===== src/rtl/serial_bus_arbiter.sv =====
// Round-robin arbiter sharing one serial bus master between NUM_REQ requesters.
// Grants are held for a whole transaction, optionally extended by a lock, and
// a watchdog revokes locked grants that sit idle for HOLD_TIMEOUT cycles.
module serial_bus_arbiter #(
  parameter int unsigned NUM_REQ      = 2,
  parameter int unsigned BUS_BITS     = 16,
  parameter int unsigned HOLD_TIMEOUT = 1024
) (
  input  logic                        in_clk,
  input  logic                        in_rst,
  input  logic [NUM_REQ-1:0]          in_req_enable,
  input  logic [NUM_REQ*BUS_BITS-1:0] in_req_data,
  input  logic [NUM_REQ-1:0]          in_req_lock,
  output logic [NUM_REQ-1:0]          out_req_ready,
  output logic [NUM_REQ-1:0]          out_req_next_word,
  output logic [NUM_REQ-1:0]          out_grant,
  input  logic                        in_bus_ready,
  input  logic                        in_bus_next_word,
  output logic                        out_bus_enable,
  output logic [BUS_BITS-1:0]         out_bus_data
);

  localparam int unsigned IW = (NUM_REQ > 1) ? $clog2(NUM_REQ) : 1;
  localparam int unsigned CW = (HOLD_TIMEOUT > 0) ? $clog2(HOLD_TIMEOUT + 1) : 1;

  typedef enum logic [1:0] {
    S_IDLE    = 2'd0,
    S_GRANTED = 2'd1,
    S_RELEASE = 2'd2
  } state_t;

  state_t             r_state;
  logic [NUM_REQ-1:0] r_grant;
  logic [IW-1:0]      r_gidx;
  logic [IW-1:0]      r_ptr;
  logic [CW-1:0]      r_cnt;

  logic               w_pick_valid;
  logic [IW-1:0]      w_pick_idx;
  logic [NUM_REQ-1:0] w_pick_onehot;
  logic               w_en_g;
  logic               w_lock_g;
  logic               w_end;
  logic               w_wd;
  logic [CW-1:0]      w_cnt_inc;
  logic [BUS_BITS-1:0] w_data [NUM_REQ];

  // Round-robin search starting just after the last-served requester
  always_comb begin
    logic [IW-1:0] v_cand;
    w_pick_valid  = 1'b0;
    w_pick_idx    = '0;
    w_pick_onehot = '0;
    v_cand        = '0;
    // Walk from the farthest candidate back to the nearest so the nearest wins
    for (int unsigned k = NUM_REQ; k >= 1; k--) begin
      v_cand = IW'((32'(r_ptr) + k) % NUM_REQ);
      if (in_req_enable[v_cand]) begin
        w_pick_valid = 1'b1;
        w_pick_idx   = v_cand;
      end
    end
    if (w_pick_valid) begin
      w_pick_onehot[w_pick_idx] = 1'b1;
    end
  end

  // End-of-transaction and watchdog conditions for the current owner
  always_comb begin
    w_en_g    = in_req_enable[r_gidx];
    w_lock_g  = in_req_lock[r_gidx];
    w_cnt_inc = r_cnt + CW'(1);
    w_end     = !w_en_g && in_bus_ready && !w_lock_g;
    w_wd      = (HOLD_TIMEOUT != 0) && !w_en_g && w_lock_g &&
                (w_cnt_inc == CW'(HOLD_TIMEOUT));
  end

  // Arbitration state machine: Idle -> Granted -> Release -> Idle
  always_ff @(posedge in_clk or negedge in_rst) begin
    if (!in_rst) begin
      r_state <= S_IDLE;
      r_grant <= '0;
      r_gidx  <= '0;
      r_ptr   <= IW'(NUM_REQ - 1);
      r_cnt   <= '0;
    end else begin
      case (r_state)
        S_IDLE: begin
          r_cnt <= '0;
          if (in_bus_ready && w_pick_valid) begin
            r_gidx  <= w_pick_idx;
            r_grant <= w_pick_onehot;
            r_state <= S_GRANTED;
          end
        end
        S_GRANTED: begin
          if (w_end || w_wd) begin
            r_grant <= '0;
            r_cnt   <= '0;
            r_state <= S_RELEASE;
          end else if (!w_en_g && w_lock_g) begin
            r_cnt <= w_cnt_inc;
          end else begin
            r_cnt <= '0;
          end
        end
        S_RELEASE: begin
          r_ptr   <= r_gidx;
          r_cnt   <= '0;
          r_state <= S_IDLE;
        end
        default: begin
          r_grant <= '0;
          r_cnt   <= '0;
          r_state <= S_IDLE;
        end
      endcase
    end
  end

  // Split the flat data bus into per-requester words
  always_comb begin
    for (int unsigned i = 0; i < NUM_REQ; i++) begin
      w_data[i] = in_req_data[i*BUS_BITS +: BUS_BITS];
    end
  end

  // Route the bus to and from the granted requester only
  always_comb begin
    out_grant         = r_grant;
    out_bus_enable    = 1'b0;
    out_bus_data      = '0;
    out_req_ready     = '0;
    out_req_next_word = '0;
    if (|r_grant) begin
      out_bus_enable            = w_en_g;
      out_bus_data              = w_data[r_gidx];
      out_req_ready[r_gidx]     = in_bus_ready;
      out_req_next_word[r_gidx] = in_bus_next_word;
    end
  end

  // Grant is never shared, and the bus is only driven under a single grant
  a_grant_onehot0 : assert property (@(posedge in_clk) disable iff (!in_rst)
    $onehot0(out_grant));
  a_enable_granted : assert property (@(posedge in_clk) disable iff (!in_rst)
    out_bus_enable |-> $onehot(out_grant));

endmodule


===== config.mk =====
export PLATFORM = asap7
export DESIGN_NAME = serial_bus_arbiter
export DESIGN_NICKNAME = d
export VERILOG_FILES = /design/src/rtl/serial_bus_arbiter.sv
export SDC_FILE = /design/constraint.sdc
export NUM_CORES = 1
export LEC_CHECK = 0
export BUFFER_PORTS_ARGS = -buffer_cell BUFx2_ASAP7_75t_R
export CAP_MARGIN = 20
export CORE_MARGIN = 2.5
export CORE_UTILIZATION = 49
export CORNER = WC
export DETAILED_ROUTE_END_ITERATION = 12
export HOLD_SLACK_MARGIN = 10.0
export PLACE_DENSITY = 0.82
export SLEW_MARGIN = 20
export SYNTH_ARGS = -nofsm -noshare
export SYNTH_HDL_FRONTEND = slang
export SYNTH_SLANG_ARGS = --single-unit

===== constraint.sdc =====
# times in ps, capacitances in fF
create_clock -name in_clk -period 430 [get_ports in_clk]
set_input_delay 43 -clock in_clk [delete_from_list [all_inputs] [get_ports in_clk]]
set_output_delay 43 -clock in_clk [all_outputs]
set_load 3 [all_outputs]

==> metrics.md <==
| Metric | Value |
|---|---|
| Outcome | `finished, final reports clean` |
| Drt via density | `between 5 and 6` |
| CP Max Fanout | `15` |
| Worst path top cell family by delay | `flip-flops` |
| P_leak | `a little under 300 nW` |
| DRC violations left | `0` |
| Max VDD drop | `2.34 mV` |
| FILL cells | `174` |
| Setup crit end kind | `output port` |
| Worst-path clk slew | `51 ps` |
| Cells after Synth | `143` |
| Mean post-synth cell area | `0.129 µm²` |
| 1st-iter DRT viols | `29` |
| Area share of the largest cell type after synthesis | `35.0%` |
| DR vias | `1630` |
| Synth async-reset ratio | `between 90% and 100%` |
| Initial DRT Pass Iterations | `3` |
| Dpl hpwl | `457 µm` |
| Worst Setup Slack post-DPL | `21.6 ps` |
| # IOs | `63` |
| CP peak stage delay | `124 ps` |
| Root buffer cell | `BUFx2` |
| ANT cells | `0` |
| Seq/Total Area, Yosys | `a little over a third` |
| CTS H-Tree Depth | `1` |
| Setup WS post-layout | `~12 ps` |
| Die height | `11.1 µm` |
| First-pass GRT wire length | `799 µm` |
| Count of cell types in the netlist | `27` |
| Synthesized area | `18.4 µm²` |
| GRT Resource Usage Total | `5.16%` |
| Hold Path Class | `in2async` |
| Die footprint | `124 µm²` |
| Period minus WS final | `roughly 420 ps` |
| CP Class | `reg2out` |
| Worst-Margin Slew | `106 ps` |
| Post-synth top flop | `DFFASRHQNx1` |
| Pint | `roughly 0.12 mW` |
| Row count | `21` |
| FF+latch count, synth | `17` |
| Yosys top cell by area | `DFFASRHQNx1` |
| Max-cap viol count | `0` |
| Worst path cell trace | `BUFx6f -> AND2x2 -> AO21x1 -> AND2x2 -> BUFx2` |
| Number of global-route vias before repair | `1615` |
| TritonCTS clock tree | `done` |
| Sequential power share | `approximately a fifth` |
| Reg area | `6.44 µm²` |
| Post-DRT Antenna Nets | `0` |
| Skew final | `8.93 ps` |
| Synth top area cells | `DFFASRHQNx1, AND2x2, AO21x1` |
| Max Slew Vio Count | `0` |
| Placer Congestion | `between 0.4 and 0.5` |
| CORE AREA | `34.3 µm²` |
| Die W | `11.1 µm` |
| Tcrit/Tclk final | `97.3%` |
| Total grt overflow | `0` |
| Most used cell, CP | `AND2x2` |
| Pwr Density | `8560 mW/mm²` |
| Final setup violation count | `0` |
| Port bufs | `62` |
| Clk sink count | `17` |
| Worst-skew pair later-pin latency | `68 ps` |
| RSZ-0062 raised after global routing | `false` |
| CP bufs+invs | `2` |
| Largest net degree at the start of global routing | `22` |
| Net switching power | `0.0961 mW` |
| Setup tns final | `0 ps` |
| Max-Slew Margin vs Limit | `approximately two thirds` |
| Max Clock Freq | `~2.4 GHz` |
| Critical path's slowest cell | `DFFASRHQNx1` |
| Initial Util | `53.7%` |
| Critical path launch point type | `register` |
| Total Nets Final | `271` |
| Clock Path Buffers | `2` |
| Switching share of power | `between 40% and 50%` |
| Clock Power Share | `11.3%` |
| Area occupied by multi-input gates | `10.9 µm²` |
| Worst path arrival time | `roughly 380 ps` |
| DRT Wirelength | `about 520 µm` |
| Num CTS Buffers | `3` |
| Layout area overhead | `40.1%` |
| Layout cell share with drive strength beyond 1 | `60.0%` |
| Fin Hold WS | `between 15 and 20 ps` |
| Yosys warns | `1` |
| Wire per inst | `between 1.5 and 2 µm` |
| CP Data Required Time | `387 ps` |
| Combinational Power Share | `between 60% and 70%` |
| Final hold vios | `0` |
layout make-up:
cell class                 count  area share, %
clock buffer                   4           1.64
inverter                       9           1.53
multi-input combinational    108           42.1
sequential                    17           25.0
tap                           42           4.75
tie                           17           2.88
timing repair buffer          75           22.1
layer usage:
metal	up-vias	wire (µm)	global-route usage, %
M3	122	267	10.9
M6	0	0	0
M7	-	0	0
M2	820	142	8.48
M1	636	-	-
M5	0	62	3.58
M4	52	52	2.34
final timing paths:
kind	from	endpoint	slack, ps	cells past startpoint
min in group in_clk	in_req_enable[1]	r_gidx$_DFFE_PN0P_	34	3
setup / recovery	r_gidx$_DFFE_PN0P_	out_bus_data[3]	12	5
max in group asynchronous	in_rst	r_cnt[6]$_DFF_PN0_	312	5
hold / removal	in_rst	r_ptr$_DFFE_PN1P_	15	4
setup reg to reg	r_cnt[3]$_DFF_PN0_	r_cnt[0]$_DFF_PN0_	13	4
hold reg to reg	r_cnt[4]$_DFF_PN0_	r_cnt[4]$_DFF_PN0_	103	2
sequential cells by signal, summed over array words and instances, names as in the netlist:
signal	count
out_grant	2
r_state	2
r_ptr	1
r_gidx	1
r_cnt	11
per-stage QoR:
stage	total power, mW	util [%]	cell area [µm²]	std cells
6_report	0.221	75.2	25.8	272
5_1_grt	0.230	75.2	25.8	272
4_1_cts	0.218	74.4	25.5	271
3_5_place_dp	0.192	72.0	24.7	262
3_3_place_gp	0.190	72.0	24.7	262
2_1_floorplan	0.154	-	19.1	159
cells in the mapped netlist (all sizes together) (2+ instances only):
library cell  instances
OA21                  2
OAI21                 3
BUF                   8
XOR2                  3
INV                   9
AO32                  3
OR2                   2
AND2                 40
OA211                 2
NOR2                  5
NAND2                 4
AOI211                2
DFFASRHQN            17
AND3                 11
OR3                   5
AO21                 19
cell usage in the layout, fill, tap and decap left out, types with 2 or more instances in the layout:
| cell type | n |
|---|---|
| BUFx2 | 73 |
| AND2x2 | 37 |
| AO21x1 | 19 |
| DFFASRHQNx1 | 17 |
| TIEHIx1 | 17 |
| INVx1 | 9 |
| AND3x2 | 6 |
| OR3x1 | 5 |
| NOR2x1 | 5 |
| AND3x1 | 5 |
| NAND2x1 | 3 |
| AO32x1 | 3 |
| OAI21x1 | 3 |
| XOR2x2 | 3 |
| AND2x4 | 3 |
| OR2x2 | 2 |
| OA211x2 | 2 |
| AOI211x1 | 2 |
| OA21x2 | 2 |
| BUFx3 | 2 |
| BUFx6f | 2 |
power by group through the flow:
stage	registers [mW]	logic, mW	clock network, mW
3_3_place_gp	0.0420	0.148	0
3_5_place_dp	0.0423	0.150	0
5_1_grt	0.0427	0.161	0.0261
4_1_cts	0.0410	0.152	0.0249
2_1_floorplan	0.0419	0.113	0
6_report	0.0421	0.154	0.0249
tightest hold or removal path, delay by kind of cell:
family / cells / cell delay [ps]
buf+inv: 4 / 93
cell families (layout without fill, tap and decap cells):
logic type      Yosys count  after routing  synth area share (%)
simple gates             71             71                  36.3
compound gates           34             34                  19.7
flops                    17             17                  35.0
buf+inv                  17             88                  6.10
xor+xnor                  3              3                  2.61
other cells               1             17                 0.238
what timing repair did:
item | in CTS | in global routing
endpoints found under the setup margin | 17 | 26
gates resized for setup | 1 | 8
endpoints found under the hold margin | 17 | 0
pin swaps | 0 | 0
setup buffers | 1 | 1
hold buffers | 4 | 0
(Power assumes the default switching activity.)
